[config.mk]
export PLATFORM = asap7
export DESIGN_NAME = ssd_mux_driver
export DESIGN_NICKNAME = d
export VERILOG_FILES = /design/src/rtl/ssd_pkg.sv /design/src/rtl/ssd_mux_driver_seg7_decode.sv /design/src/rtl/ssd_mux_driver.sv
export SDC_FILE = /design/constraint.sdc
export NUM_CORES = 1
export LEC_CHECK = 0
export ABC_AREA = 0
export ABC_CLOCK_PERIOD_IN_PS = 280
export BUFFER_PORTS_ARGS = -buffer_cell BUFx2_ASAP7_75t_R
export CELL_PAD_IN_SITES_DETAIL_PLACEMENT = 1
export CELL_PAD_IN_SITES_GLOBAL_PLACEMENT = 1
export CORE_ASPECT_RATIO = 1.75
export CORE_UTILIZATION = 42
export CORNER = TC
export CTS_CLUSTER_DIAMETER = 30
export DETAILED_ROUTE_END_ITERATION = 16
export PLACE_DENSITY = 0.86
export REMOVE_ABC_BUFFERS = 1
export SLEW_MARGIN = 10
export SYNTH_ARGS = -nofsm -noshare
export SYNTH_HDL_FRONTEND = slang
export SYNTH_SLANG_ARGS = --single-unit
[constraint.sdc]
# times in ps, capacitances in fF
create_clock -name clk -period 280 [get_ports clk]
set_input_delay 14 -clock clk [delete_from_list [all_inputs] [get_ports clk]]
set_output_delay 14 -clock clk [all_outputs]
set_load 5 [all_outputs]
[src/rtl/ssd_pkg.sv]
// Shared definitions for the seven-segment display driver: symbol codes,
// digit count, conversion FSM states and the double-dabble nibble adjust.
package ssd_pkg;

    localparam int NUM_DIGITS = 4;

    typedef logic [4:0] sym_t;

    localparam sym_t SYM_DASH  = 5'd16;
    localparam sym_t SYM_MINUS = 5'd17;
    localparam sym_t SYM_BLANK = 5'd31;

    typedef enum logic [1:0] {
        ST_IDLE = 2'd0,
        ST_CONV = 2'd1,
        ST_DONE = 2'd2
    } ssd_state_e;

    // Double-dabble correction: a BCD nibble of 5 or more gets +3
    // so that the following left shift carries into the next digit.
    function automatic logic [3:0] dabble_adj(input logic [3:0] n);
        return (n >= 4'd5) ? (n + 4'd3) : n;
    endfunction

endpackage

[src/rtl/ssd_mux_driver_seg7_decode.sv]
// seg7_decode: combinational symbol-to-segment decoder.
// Ports: sym_i (5-bit symbol code), seg_o ({g,f,e,d,c,b,a}, active-low).
module seg7_decode
    import ssd_pkg::*;
(
    input  logic [4:0] sym_i,
    output logic [6:0] seg_o
);

    always_comb begin
        seg_o = 7'h7F;
        case (sym_i)
            5'd0:      seg_o = 7'h40;
            5'd1:      seg_o = 7'h79;
            5'd2:      seg_o = 7'h24;
            5'd3:      seg_o = 7'h30;
            5'd4:      seg_o = 7'h19;
            5'd5:      seg_o = 7'h12;
            5'd6:      seg_o = 7'h02;
            5'd7:      seg_o = 7'h78;
            5'd8:      seg_o = 7'h00;
            5'd9:      seg_o = 7'h10;
            5'd10:     seg_o = 7'h08;
            5'd11:     seg_o = 7'h03;
            5'd12:     seg_o = 7'h46;
            5'd13:     seg_o = 7'h21;
            5'd14:     seg_o = 7'h06;
            5'd15:     seg_o = 7'h0E;
            SYM_DASH:  seg_o = 7'h3F;
            SYM_MINUS: seg_o = 7'h3F;
            default:   seg_o = 7'h7F;
        endcase
    end

endmodule

[src/rtl/ssd_mux_driver.sv]
// ssd_mux_driver: four-digit multiplexed seven-segment driver fed by a
// valid/ready handshake. Ports: clk, rst_n (async, active-low), in_valid,
// in_ready, in_value[15:0], in_overflow, an[3:0], seg[6:0], dp (active-low).
// Define SSD_BCD_EN for signed-decimal display via a sequential converter;
// otherwise the value is shown in hex and in_ready is tied high.
module ssd_mux_driver
    import ssd_pkg::*;
#(
    parameter int REFRESH_DIV = 50000
) (
    input  logic        clk,
    input  logic        rst_n,
    input  logic        in_valid,
    output logic        in_ready,
    input  logic [15:0] in_value,
    input  logic        in_overflow,
    output logic [3:0]  an,
    output logic [6:0]  seg,
    output logic        dp
);

    localparam int CW = (REFRESH_DIV > 1) ? $clog2(REFRESH_DIV) : 1;
    localparam logic [CW-1:0] CNT_LAST = CW'(REFRESH_DIV - 1);

    logic [CW-1:0] cnt_q, cnt_d;
    logic [1:0]    idx_q, idx_d;

    logic [NUM_DIGITS-1:0][4:0] sym_q, sym_d;
    logic                       ovf_q, ovf_d;

    logic [3:0] an_q;
    logic [6:0] seg_q;
    logic       dp_q;
    logic [6:0] seg_w;

    // Scan: each digit stays lit for REFRESH_DIV clocks, independent of input.
    always_comb begin
        cnt_d = cnt_q + 1'b1;
        idx_d = idx_q;
        if (cnt_q == CNT_LAST) begin
            cnt_d = '0;
            idx_d = idx_q + 2'd1;
        end
    end

    seg7_decode u_dec (
        .sym_i (sym_q[idx_q]),
        .seg_o (seg_w)
    );

    always_ff @(posedge clk or negedge rst_n) begin
        if (!rst_n) begin
            cnt_q <= '0;
            idx_q <= 2'd0;
            an_q  <= 4'b1111;
            seg_q <= 7'h7F;
            dp_q  <= 1'b1;
            sym_q <= '0;
            ovf_q <= 1'b0;
        end else begin
            cnt_q <= cnt_d;
            idx_q <= idx_d;
            an_q  <= ~(4'b0001 << idx_q);
            seg_q <= seg_w;
            dp_q  <= ~(ovf_q && (idx_q == 2'd0));
            sym_q <= sym_d;
            ovf_q <= ovf_d;
        end
    end

    assign an  = an_q;
    assign seg = seg_q;
    assign dp  = dp_q;

`ifdef SSD_BCD_EN

    ssd_state_e  state_q, state_d;
    logic [15:0] sh_q, sh_d;
    logic [15:0] bcd_q, bcd_d;
    logic [3:0]  it_q, it_d;
    logic        neg_q, neg_d;
    logic        dash_q, dash_d;
    logic        povf_q, povf_d;

    logic [15:0] mag;
    logic [15:0] adj;
    logic        out_rng;

    // Range is decided at the transfer edge; 0x8000 negates to itself
    // and therefore lands in the out-of-range branch.
    assign mag     = in_value[15] ? (~in_value + 16'd1) : in_value;
    assign out_rng = in_value[15] ? (mag > 16'd999) : (mag > 16'd9999);

    always_comb begin
        for (int i = 0; i < NUM_DIGITS; i++) begin
            adj[4*i +: 4] = dabble_adj(bcd_q[4*i +: 4]);
        end
    end

    always_comb begin
        state_d = state_q;
        sh_d    = sh_q;
        bcd_d   = bcd_q;
        it_d    = it_q;
        neg_d   = neg_q;
        dash_d  = dash_q;
        povf_d  = povf_q;
        sym_d   = sym_q;
        ovf_d   = ovf_q;
        unique case (state_q)
            ST_IDLE: begin
                if (in_valid) begin
                    sh_d    = mag;
                    bcd_d   = '0;
                    it_d    = 4'd0;
                    neg_d   = in_value[15];
                    dash_d  = in_overflow | out_rng;
                    povf_d  = in_overflow;
                    state_d = ST_CONV;
                end
            end
            ST_CONV: begin
                {bcd_d, sh_d} = {adj[14:0], sh_q, 1'b0};
                it_d = it_q + 4'd1;
                if (it_q == 4'd15) begin
                    state_d = ST_DONE;
                end
            end
            ST_DONE: begin
                if (dash_q) begin
                    for (int i = 0; i < NUM_DIGITS; i++) begin
                        sym_d[i] = SYM_DASH;
                    end
                end else begin
                    for (int i = 0; i < NUM_DIGITS - 1; i++) begin
                        sym_d[i] = {1'b0, bcd_q[4*i +: 4]};
                    end
                    sym_d[3] = neg_q ? SYM_MINUS : {1'b0, bcd_q[15:12]};
                end
                ovf_d   = povf_q;
                state_d = ST_IDLE;
            end
            default: state_d = ST_IDLE;
        endcase
    end

    always_ff @(posedge clk or negedge rst_n) begin
        if (!rst_n) begin
            state_q <= ST_IDLE;
            sh_q    <= '0;
            bcd_q   <= '0;
            it_q    <= '0;
            neg_q   <= 1'b0;
            dash_q  <= 1'b0;
            povf_q  <= 1'b0;
        end else begin
            state_q <= state_d;
            sh_q    <= sh_d;
            bcd_q   <= bcd_d;
            it_q    <= it_d;
            neg_q   <= neg_d;
            dash_q  <= dash_d;
            povf_q  <= povf_d;
        end
    end

    assign in_ready = (state_q == ST_IDLE);

`else

    assign in_ready = 1'b1;

    always_comb begin
        sym_d = sym_q;
        ovf_d = ovf_q;
        if (in_valid) begin
            for (int i = 0; i < NUM_DIGITS; i++) begin
                sym_d[i] = {1'b0, in_value[4*i +: 4]};
            end
            ovf_d = in_overflow;
        end
    end

`endif

endmodule

---- Word level (Yosys, flattened, before mapping) ----
Memory sizes are Yosys's and may differ from the RTL's. A register that Yosys moved wholly into a read port is not among the register bits.
Index checks and enable logic that the tools add are counted.
cells by class
  equality and inequality tests ........... 1
  add/subtract/negate cells ............... 2
  bitwise logic cells ..................... 2
  mux-type cells .......................... 3
  $lt $le $gt $ge ......................... 1
  reductions and logical operators ........ 3
  shift operators ......................... 1
operators by type and width
  operator                 count
  $add A16 B1 Y16 const B  1
  $eq A16 B16 Y1 const B   1
  $mux W16                 1
  $bmux W5 S2              1
  $mux W5                  1
  $not A4 Y4               1
  $shl A1 B2 Y4 const A    1
  $lt A2 B3 Y1 const B     1
  $add A2 B1 Y2 const B    1
  $logic_not A2 Y1         1
  $logic_and A1 B1 Y1      1
  $logic_not A1 Y1         1
  $not A1 Y1               1
storage, ports and cells
  logic and storage cells ................. 23
  output and inout port bits .............. 13
  ROM bits ................................ 224
  memories ................................ 1
  register bits ........................... 40
memories
  memory           words  bits a word  read ports  clocked after Yosys merged registers in  write ports  line                              source
  (no name shown)  32     7            1           1                                        0            ssd_mux_driver_seg7_decode.sv:12  case (sym_i)

---- Logic depth before layout (Yosys ltp) ----
Gate-level depths: netlist of run 1.
  depth after elaboration ................. 3
  mapped depth ............................ 7

---- By module ----
A second synthesis of run 1 with hierarchy kept.
second synthesis, totals
  cell total of the unflattened synthesis .. 227
  area total of the unflattened synthesis .. 34.059 um2
by module, submodules not included
  module          seq. area each (um2)  cells an instance  times used  area an instance (um2)
  ssd_mux_driver  17.817                189                1           30.166
  seg7_decode     0.000                 38                 1           3.893

---- Least setup slack after synthesis of run 1 ----
Ideal clock, no wire load.
  kind .................................... reg2reg
  from .................................... reg cnt_q[1]
  to ...................................... reg cnt_q[15]
  setup slack ............................. -23.6 ps
  cell stages (with the launch flop) ...... 6
  buffers on the path ..................... 0
  data arrival time ....................... 284.8 ps
  library setup time ...................... 18.8 ps
  required time ........................... 261.2 ps
  clock period less this slack ............ 303.6 ps
  path through ............................ DFFASRHQNx1 OR5x1 OR3x1 OR5x1 XOR2x2 AND2x2
between the ends
  word-level cells in the longest chain between the ends .. 2
  elaborated cells between the ends (all ways) .. 3
ends and longest elaborated chain
  item                                               line                                        source
  start, declared                                    ssd_mux_driver.sv:25                        logic [CW-1:0] cnt_q, cnt_d;
  start signal, assigned                             ssd_mux_driver.sv:61                        cnt_q <= cnt_d;
  $add A16 B1 Y16 or $eq A16 B16 Y1 (tied branches)  ssd_mux_driver.sv:38, ssd_mux_driver.sv:40
  $mux W16 (*)                                       ssd_mux_driver.sv:40                        if (cnt_q == CNT_LAST) begin
  named net cnt_d[15]                                ssd_mux_driver.sv:25
Mark *: on every way through the listed nets, which the timed path passes. The rest lies on a longest branch.
A chain may end at the register's enable or synchronous reset.

---- Worst setup path in the final report of run 1 ----
  from .................................... reg cnt_q[2]
  to ...................................... reg cnt_q[15]
Same word-level chain as after synthesis.

==> results of run 1 <==
area by class of cell:
type / instances / area, um2 / area share
inverters: 27 / 1.18 / 0.0266
multi-input cells: 129 / 13.4 / 0.302
repair buffers: 84 / 6.43 / 0.145
well taps: 86 / 2.51 / 0.0565
clock buffers: 7 / 0.889 / 0.0200
tie cells: 48 / 2.10 / 0.0473
flip-flops and latches: 47 / 17.8 / 0.401
clock inverters: 1 / 0.0729 / 0.00164
power groups by stage:
stage	clock, uW	combinational [uW]	sequential, uW
after CTS	125	73.1	160
after floorplan	0	46.5	163
after global placement	0	64.8	164
after global routing	130	78.1	161
after detailed placement	0	65.9	164
final	124	74.1	160
metal layers:
metal | global-route usage | wire (um) | up-vias | part of all wire
M7 | 0 | 0 | - | 0
M6 | 0 | 0 | 0 | 0
M4 | 0.0240 | 37 | 17 | 0.055
M5 | 0.0283 | 21 | 0 | 0.031
M2 | 0.123 | 212 | 1266 | 0.32
M3 | 0.180 | 402 | 66 | 0.60
M1 | - | - | 911 | -
placed cells by master, fill, tap and decap left out, drive strengths merged:
master     synthesis  layout
NOR2              13      13
XNOR2              7       7
AND2              10      10
OR4                4       4
OR2               10      10
TIEHI              1      48
NAND2             16      16
BUF                9      91
AO21              18      18
XOR2               3       3
AOI21              2       2
MAJ                1       1
OA21               3       3
AO211              3       3
AND4               7       7
OAI21              4       4
AND3               7       7
INV               27      28
AOI211             1       1
AO22               1       1
OR5                3       3
DFFASRHQN         47      47
OR3                8       8
OA211              8       8
tightest hold or removal path, cell delays in order:
cell and delay (ps):
BUFx2 15, BUFx2 17, AND2x2 18, AO21x1 17
final timing paths:
path / start / to / cells after the start
min in group asynchronous: rst_n / cnt_q[5] / 3
worst max-delay path: cnt_q[2] / cnt_q[15] / 5
worst min register to register: cnt_q[14] / cnt_q[14] / 1
worst min-delay path: in_value[7] / sym_q[8] / 4
max in group asynchronous: rst_n / cnt_q[9] / 4
worst max register to register: cnt_q[2] / cnt_q[15] / 5
per-stage QoR:
| step | hold WS (ps) | power (uW) | utilization |
|---|---|---|---|
| finish | 6.17 | 358 | 0.576 |
| global route | 4.45 | 369 | 0.576 |
| CTS | 2.43 | 358 | 0.572 |
| detailed placement | 37.9 | 230 | 0.529 |
| global placement | 37.5 | 229 | 0.529 |
| floorplan | -12.7 | 210 | - |
kinds of logic (layout without fill, tap and decap cells):
| kind of cell | after synthesis | in the layout | synth area share |
|---|---|---|---|
| other | 1 | 48 | 0.00132 |
| buffers and inverters | 36 | 119 | 0.0560 |
| adder cells (fa/ha/maj) | 1 | 1 | 0.00397 |
| AND/OR/NAND/NOR | 78 | 78 | 0.214 |
| XOR/XNOR | 10 | 10 | 0.0485 |
| flip-flops | 47 | 47 | 0.539 |
| AO/OA/AOI/OAI | 40 | 40 | 0.137 |
cell usage after synthesis (all sizes together):
library cell   n
BUF            9
NAND2         16
AND4           7
AO21          18
OA211          8
OR2           10
OA21           3
AND3           7
OAI21          4
TIEHI          1
AO22           1
NOR2          13
XOR2           3
MAJ            1
AND2          10
AOI211         1
DFFASRHQN     47
OR5            3
XNOR2          7
AO211          3
AOI21          2
OR4            4
OR3            8
INV           27
registers in the layout, indices dropped and copies added (netlist names):
signal,flops
cnt_q,16
dp,1
an,4
ovf_q,1
sym_q,16
idx_q,2
seg,7
repair_timing:
| action | CTS | global route |
|---|---|---|
| setup buffers | 1 | 2 |
| pin swaps | 2 | 7 |
| endpoints found under the setup margin | 1 | 6 |
| endpoints found under the hold margin | 42 | 1 |
| gates resized for setup | 0 | 2 |
| hold buffers | 31 | 1 |
==> metrics.log, run 1 <==
[metrics] wire length per cell after detailed routing: 1.57 um
[metrics] total vias in the final route: 2,260
[metrics] first-pass GRT wire length: 1130 um
[metrics] maximum clock frequency: 3600 MHz
[metrics] normalized max-slew margin: 0.405
[metrics] worst-path fanout max: 3
[metrics] final design instance area without fill: 44.4 um2
[metrics] flop2flop setup slack: 2 ps
[metrics] site row count: 43
[metrics] power dissipated by switching net loads: 110 uW
[metrics] worst setup margin: 2.04 ps
[metrics] run status: finished clean
[metrics] number of maximum-capacitance constraint violations: 0
[metrics] setup repair after global routing missed its margin: yes
[metrics] slew at the pin closest to its max-slew limit: 191 ps
[metrics] Critical Path End Type: register
[metrics] Seq pwr share: 0.447
[metrics] min cycle time layout: 278 ps
[metrics] syn avg cell area: 0.155 um2
[metrics] Leak Pwr: 0.0321 uW
[metrics] CP most frequent cell: OR5x1
[metrics] number of global-route vias before repair: 2,354
[metrics] CTS clock-pin slew for the worst setup and hold paths: 26 ps
[metrics] number of nets in the layout: 362
[metrics] ordered cell list for the critical path: OR5x1, OR3x1, OR5x1, XOR2x2, AND2x2
[metrics] post-detailed-route DRC marker count: 0
[metrics] data required time at the worst endpoint: 323 ps
[metrics] Max Buffers Root-to-Sink: 2
[metrics] family with the most delay on the worst path: simple AND/OR/NAND/NOR gates
[metrics] P&R area growth vs syn: 34.4%
[metrics] cell internal pwr: 248 uW
[metrics] final critical-path share of the clock period: 0.993
[metrics] number of CTS-inserted buffers: 5
[metrics] setup_tns: 0 ps
[metrics] total of buffers placed on input and output ports: 31
[metrics] routability cong.: 0.494
[metrics] clock skew after layout: 3.74 ps
[metrics] pin count of the biggest net entering global routing: 39
[metrics] synth unique cells: 25
[metrics] CP Launch Type: register
[metrics] IR Drop Worst-Case VDD: 2.62 mV
[metrics] number of standard cells after synthesis: 213
[metrics] Bufs and invs on worst path: 0
[metrics] area share of the largest cell type after synthesis: 0.539
[metrics] insertion delay of the later-clocked pin in the worst-skew pair: 58 ps
[metrics] cell type contributing the most total cell area after synthesis: DFFASRHQNx1
[metrics] clock tree from TritonCTS: built
[metrics] sequential-to-total area share from yosys stat: 0.539
[metrics] die span in y: 13.7 um
[metrics] CP max stage delay: 67 ps
[metrics] count of antenna-violating nets left after detailed routing: 0
[metrics] share of layout cells above drive strength 1: 0.405
[metrics] HPWL after DPL: 459 um
[metrics] Final setup violation count: 0
[metrics] post-synthesis cell area: 33.0 um2
[metrics] First DRT Iteration DRCs: 7
[metrics] total detailed-routing wirelength: 673 um
[metrics] clk root buf: BUFx4
[metrics] net switching fraction of the power: 0.307
[metrics] main area contributors after synthesis: DFFASRHQNx1 (54%), AO21x1 (4.8%), NAND2x1 (4.2%)
[metrics] critical path's slowest cell: DFFASRHQNx1
[metrics] flip-flop and latch count after synthesis: 47
[metrics] Overflow after GRT: 0
[metrics] ant diodes: 0
[metrics] Worst Path Class, Setup: reg -> reg
[metrics] number of cells in the finished layout apart from fillers: 429
[metrics] Filler Cells Inserted: 575
[metrics] worst slack after detailed placement: -0.392 ps
[metrics] routed vias/inst: 5.27
[metrics] count of endpoints failing hold in the final timing report: 0
[metrics] Gate power share: 0.207
[metrics] width of the die: 8.70 um
[metrics] number of sinks on the clock net: 47
[metrics] Total Die Area: 120 um2
[metrics] Final Max Slew Viols: 0
[metrics] Clock Power Share: 0.346
[metrics] power per standard cell area: 8060 nW/um2
[metrics] I/O pin count: 33
[metrics] kind of path behind the tightest hold check: in -> reg
[metrics] placed instance area: 40.8 um2
[metrics] Cell Count Post-Placement: 386
[metrics] total iterations of the first detailed-routing run: 2
[metrics] Initial Utilization: 0.428
[metrics] overall global routing resource usage: 0.0742
[metrics] H-Tree Level Count: 2
[metrics] data arrival time at the worst-slack endpoint: 321 ps
[metrics] CORE AREA: 77.1 um2
[metrics] YS warnings: 1
Note: power is estimated with default switching activity, not from simulation.
==> run 2, diff against run 1 <==
--- a/config.mk
+++ b/config.mk
@@ -6,16 +6,16 @@
 export NUM_CORES = 1
 export LEC_CHECK = 0
 export ABC_AREA = 0
-export ABC_CLOCK_PERIOD_IN_PS = 280
+export ABC_CLOCK_PERIOD_IN_PS = 340
 export BUFFER_PORTS_ARGS = -buffer_cell BUFx2_ASAP7_75t_R
 export CELL_PAD_IN_SITES_DETAIL_PLACEMENT = 1
 export CELL_PAD_IN_SITES_GLOBAL_PLACEMENT = 1
 export CORE_ASPECT_RATIO = 1.75
-export CORE_UTILIZATION = 42
+export CORE_UTILIZATION = 50
 export CORNER = TC
 export CTS_CLUSTER_DIAMETER = 30
 export DETAILED_ROUTE_END_ITERATION = 16
-export PLACE_DENSITY = 0.86
+export PLACE_DENSITY = 0.95
 export REMOVE_ABC_BUFFERS = 1
 export SLEW_MARGIN = 10
 export SYNTH_ARGS = -nofsm -noshare
==> constraint.sdc (replaced) <==
# times in ps, capacitances in fF
create_clock -name clk -period 340 [get_ports clk]
set_input_delay 17 -clock clk [delete_from_list [all_inputs] [get_ports clk]]
set_output_delay 17 -clock clk [all_outputs]
set_load 5 [all_outputs]
==> metrics.log, run 2 (synthesis results as in run 1) <==
[metrics] worst hold slack across all endpoints: 5.01 ps
[metrics] setup_tns: 0 ps
[metrics] run status: finished clean
[metrics] setup repair after global routing missed its margin: no
[metrics] H-Tree Level Count: 2
[metrics] R2R cell count: 5
[metrics] min cycle time layout: 320 ps
[metrics] worst-path fanout max: 5
[metrics] count of antenna-violating nets left after detailed routing: 0
[metrics] CTS clock-pin slew for the worst setup and hold paths: 42 ps
[metrics] site row count: 39
[metrics] Filler Cells Inserted: 513
[metrics] routability cong.: 0.495
[metrics] total iterations of the first detailed-routing run: 3
[metrics] flop2flop setup slack: 20 ps
[metrics] commonest non-fill, non-tap cell in the layout: BUFx2
[metrics] IR Drop Worst-Case VDD: 2.26 mV
[metrics] pin count of the biggest net entering global routing: 30
[metrics] commonest cells after routing, fill and taps aside: BUFx2 (71), TIEHIx1 (48), DFFASRHQNx1 (47)
[metrics] Reg2Reg Capture Point: cnt_q[15]
[metrics] First DRT Iteration DRCs: 78
[metrics] normalized max-slew margin: 0.658
[metrics] number of CTS-inserted buffers: 5
[metrics] CP Launch Type: register
[metrics] total vias in the final route: 2,482
[metrics] final critical-path share of the clock period: 0.941
[metrics] CORE AREA: 64.3 um2
[metrics] I/O pin count: 33
[metrics] origin of the critical flop-to-flop path: cnt_q[2]
[metrics] total of buffers placed on input and output ports: 31
[metrics] Worst setup endpoint: cnt_q[15]
[metrics] data required time at the worst endpoint: 383 ps
[metrics] Final Max Slew Viols: 0
[metrics] overall global routing resource usage: 0.104
[metrics] Overflow after GRT: 0
[metrics] Worst Setup SP: cnt_q[2]
[metrics] width of the die: 8.14 um
[metrics] number of maximum-capacitance constraint violations: 0
[metrics] P&R area growth vs syn: 29.1%
[metrics] total power of the final layout: 285 uW
[metrics] combined flip-flop and latch cell area: 17.8 um2
[metrics] Total Die Area: 104 um2
[metrics] data arrival time at the worst-slack endpoint: 363 ps
[metrics] routed vias/inst: 6.10
[metrics] final design instance area without fill: 42.7 um2
[metrics] Initial Utilization: 0.514
[metrics] insertion delay of the later-clocked pin in the worst-skew pair: 58 ps
[metrics] clock skew after layout: 6.63 ps
[metrics] die span in y: 12.8 um
[metrics] slew at the pin closest to its max-slew limit: 109 ps
[metrics] clock tree from TritonCTS: built
[metrics] placed instance area: 39.4 um2
[metrics] power per standard cell area: 6670 nW/um2
[metrics] ant diodes: 0
[metrics] kind of path behind the tightest hold check: in -> reg
[metrics] wire length per cell after detailed routing: 2.09 um
[metrics] total detailed-routing wirelength: 849 um
[metrics] Leak Pwr: 0.0285 uW
[metrics] number of global-route vias before repair: 2,371
[metrics] Final setup violation count: 0
[metrics] Worst Path Class, Setup: reg -> reg
[metrics] multi-input logic area: 13.3 um2
[metrics] clk root buf: BUFx2
[metrics] maximum clock frequency: 3130 MHz
[metrics] number of sinks on the clock net: 47
[metrics] share of layout cells above drive strength 1: 0.374
[metrics] HPWL after DPL: 464 um
[metrics] number of nets in the layout: 348
[metrics] count of endpoints failing hold in the final timing report: 0
[metrics] post-detailed-route DRC marker count: 0
[metrics] Max Buffers Root-to-Sink: 2
[metrics] first-pass GRT wire length: 1320 um
[metrics] Critical Path End Type: register
[run 2: layer usage]
layer	wire length, um	part of all wire	track usage	vias to the layer above
M1	-	-	-	883
M2	269	0.32	0.202	1407
M3	482	0.57	0.244	171
M4	73	0.086	0.0257	21
M5	23	0.027	0.0343	0
M6	0	0	0	0
M7	0	0	0	-
[run 2: how the worst min path moves through the flow]
| stage | depth (start not counted) | slack, ps | to | startpoint |
|---|---|---|---|---|
| 3_5_place_dp | 1 | 34 | sym_q[7] | rst_n |
| 2_1_floorplan | 0 | -10 | an[0] | rst_n |
| 4_1_cts | 4 | 4 | sym_q[16] | in_value[13] |
| 6_report | 4 | 5 | sym_q[8] | in_value[7] |
| 5_1_grt | 4 | 1 | sym_q[8] | in_value[7] |
| 3_3_place_gp | 1 | 35 | sym_q[7] | rst_n |
[run 2: area by class of cell]
class	count	share of cell area
Tap cell	78	0.0533
Inverter	27	0.0277
Clock buffer	8	0.0185
Multi-Input combinational cell	129	0.312
Tie cell	48	0.0492
Timing Repair Buffer	70	0.121
Sequential cell	47	0.418
[run 2: power by group]
group	internal, uW	total [uW]	switching, uW
Sequential	126	132	5.58
Combinational	27.3	64.2	36.9
Clock	37.5	88.8	51.4
Total	191	285	93.8
[run 2: timing repair]
item,CTS,global route
hold buffers,33,1
resized for setup,0,0
setup buffers,0,0
endpoints found under the hold margin,35,1
[run 2: critical path, stage by stage (launching register included)]
cell	delay [ps]
DFFASRHQNx1	77
OR5x1	66
OR3x1	46
OR5x1	59
XOR2x2	39
AND2x2	19
[run 2: stage by stage]
| stage | setup WS, ps | util | cells |
|---|---|---|---|
| floorplan | 35.3 | - | 251 |
| global placement | 38.0 | 0.613 | 365 |
| detailed placement | 30.5 | 0.613 | 365 |
| CTS | 25.0 | 0.663 | 406 |
| global route | 13.1 | 0.664 | 407 |
| finish | 20.1 | 0.664 | 407 |
==> run 3, diff against run 2 <==
--- a/config.mk
+++ b/config.mk
@@ -16,8 +16,8 @@
 export CTS_CLUSTER_DIAMETER = 30
 export DETAILED_ROUTE_END_ITERATION = 16
 export PLACE_DENSITY = 0.95
-export REMOVE_ABC_BUFFERS = 1
 export SLEW_MARGIN = 10
 export SYNTH_ARGS = -nofsm -noshare
 export SYNTH_HDL_FRONTEND = slang
 export SYNTH_SLANG_ARGS = --single-unit
+export TNS_END_PERCENT = 100
==> metrics.log, run 3 (synthesis results as in run 1) <==
[metrics] count of antenna-violating nets left after detailed routing: 0
[metrics] share of layout cells above drive strength 1: 0.366
[metrics] multi-input logic area: 13.3 um2
[metrics] number of sinks on the clock net: 47
[metrics] Critical Path End Type: register
[metrics] data arrival time at the worst-slack endpoint: 361 ps
[metrics] routed vias/inst: 6.07
[metrics] M2 WL: 235 um
[metrics] number of gates resized after cts: 0
[metrics] pin count of the biggest net entering global routing: 39
[metrics] HPWL after DPL: 456 um
[metrics] power per standard cell area: 6280 nW/um2
[metrics] commonest non-fill, non-tap cell in the layout: BUFx2
[metrics] overall global routing resource usage: 0.0952
[metrics] Filler Cells Inserted: 496
[metrics] commonest cells after routing, fill and taps aside: BUFx2 (68), TIEHIx1 (48), DFFASRHQNx1 (47)
[metrics] CTS clock-pin slew for the worst setup and hold paths: 43 ps
[metrics] number of CTS-inserted buffers: 5
[metrics] top sig layer: M5
[metrics] wire length per cell after detailed routing: 1.90 um
[metrics] critical path's slowest cell: DFFASRHQNx1
[metrics] number of global-route vias before repair: 2,335
[metrics] ant diodes: 0
[metrics] Worst Path Class, Setup: reg -> reg
[metrics] Final Max Slew Viols: 0
[metrics] total iterations of the first detailed-routing run: 2
[metrics] final critical-path share of the clock period: 0.932
[metrics] clock skew after layout: 6.90 ps
[metrics] total power of the final layout: 265 uW
[metrics] Max Buffers Root-to-Sink: 2
[metrics] First DRT Iteration DRCs: 50
[metrics] CP most frequent cell: OR5x1
[metrics] P&R area growth vs syn: 27.6%
[metrics] placed instance area: 39.4 um2
[metrics] run status: finished clean
[metrics] I/O pin count: 33
[metrics] combined flip-flop and latch cell area: 17.8 um2
[metrics] Initial Utilization: 0.514
[metrics] ordered cell list for the critical path: OR5x1, OR3x1, OR5x1, XOR2x2, AND2x2
[metrics] CP max stage delay: 78 ps
[metrics] number of nets in the layout: 345
[metrics] Total Die Area: 104 um2
[metrics] Final setup violation count: 0
[metrics] Bufs and invs on worst path: 0
[metrics] family with the most delay on the worst path: simple AND/OR/NAND/NOR gates
[metrics] site row count: 39
[metrics] setup repair after global routing missed its margin: no
[metrics] maximum clock frequency: 3160 MHz
[metrics] width of the die: 8.14 um
[metrics] routability cong.: 0.504
[metrics] sum of M3 wire segment lengths after detailed routing: 434 um
[metrics] number of maximum-capacitance constraint violations: 0
[metrics] die span in y: 12.8 um
[metrics] count of endpoints failing hold in the final timing report: 0
[metrics] total of buffers placed on input and output ports: 31
[metrics] setup_tns: 0 ps
[metrics] IR Drop Worst-Case VDD: 1.58 mV
[metrics] insertion delay of the later-clocked pin in the worst-skew pair: 57 ps
[metrics] post-detailed-route DRC marker count: 0
[metrics] total vias in the final route: 2,447
[metrics] Leak Pwr: 0.0279 uW
[metrics] min cycle time layout: 317 ps
[metrics] total detailed-routing wirelength: 765 um
[metrics] M4 WL post-DR: 72 um
[metrics] normalized max-slew margin: 0.412
[metrics] final design instance area without fill: 42.2 um2
[metrics] slew at the pin closest to its max-slew limit: 188 ps
[metrics] clock tree from TritonCTS: built
[metrics] worst-path fanout max: 5
[metrics] first-pass GRT wire length: 1220 um
[metrics] kind of path behind the tightest hold check: in -> async
[metrics] CORE AREA: 64.3 um2
[metrics] H-Tree Level Count: 2
[metrics] clk root buf: BUFx2
[metrics] Overflow after GRT: 0
[metrics] data required time at the worst endpoint: 385 ps
[metrics] CP Launch Type: register
## run 3: final cells by class
class / count / area share
multi-input combinational: 129 / 0.316
tap: 78 / 0.0539
clock buffer: 6 / 0.0104
clock inverter: 1 / 0.00173
tie: 48 / 0.0498
inverter: 27 / 0.0280
timing repair buffer: 67 / 0.118
sequential: 47 / 0.423
## run 3: path summary, 6_finish.rpt
kind | depth (start not counted) | slack, ps | end | startpoint
setup / recovery | 5 | 23 | cnt_q[15] | cnt_q[3]
hold / removal | 2 | 3 | sym_q[17] | rst_n
setup reg to reg | 5 | 23 | cnt_q[15] | cnt_q[3]
hold reg to reg | 1 | 61 | cnt_q[14] | cnt_q[14]
max in group asynchronous | 3 | 237 | sym_q[10] | rst_n
min in group clk | 4 | 4 | sym_q[17] | in_value[14]
## run 3: worst register-to-register path: cells and delay by family (launching register included)
| family | cells | stage delay (ps) |
|---|---|---|
| xor gates and xnor gates | 1 | 38 |
| DFF | 1 | 78 |
| and+or+nand+nor | 4 | 188 |
## run 3: routing by layer
metal  GRT usage  up-vias
M1             -      876
M2         0.186     1380
M3         0.218      173
M4        0.0277       18
M5        0.0303        0
M6             0        0
M7             0        -
## run 3: report_power, final
part           switching, uW  internal (uW)
Combinational           35.3           26.9
Sequential              5.40            126
Clock                   51.9           19.2
## run 3: timing repair
item	CTS	global route
endpoints found under the hold margin	42	0
hold buffers	31	0
setup buffers	0	0
## run 3: per-stage QoR
step                      hold WS (ps)  utilization  cells  setup WS [ps]
after CTS                         2.99        0.656    403           26.6
after floorplan                  -9.67            -    260           36.4
after global routing              2.24        0.656    403           15.2
final                             2.97        0.656    403           23.2
after detailed placement          41.1        0.613    365           31.3
after global placement            40.5        0.613    365           37.7
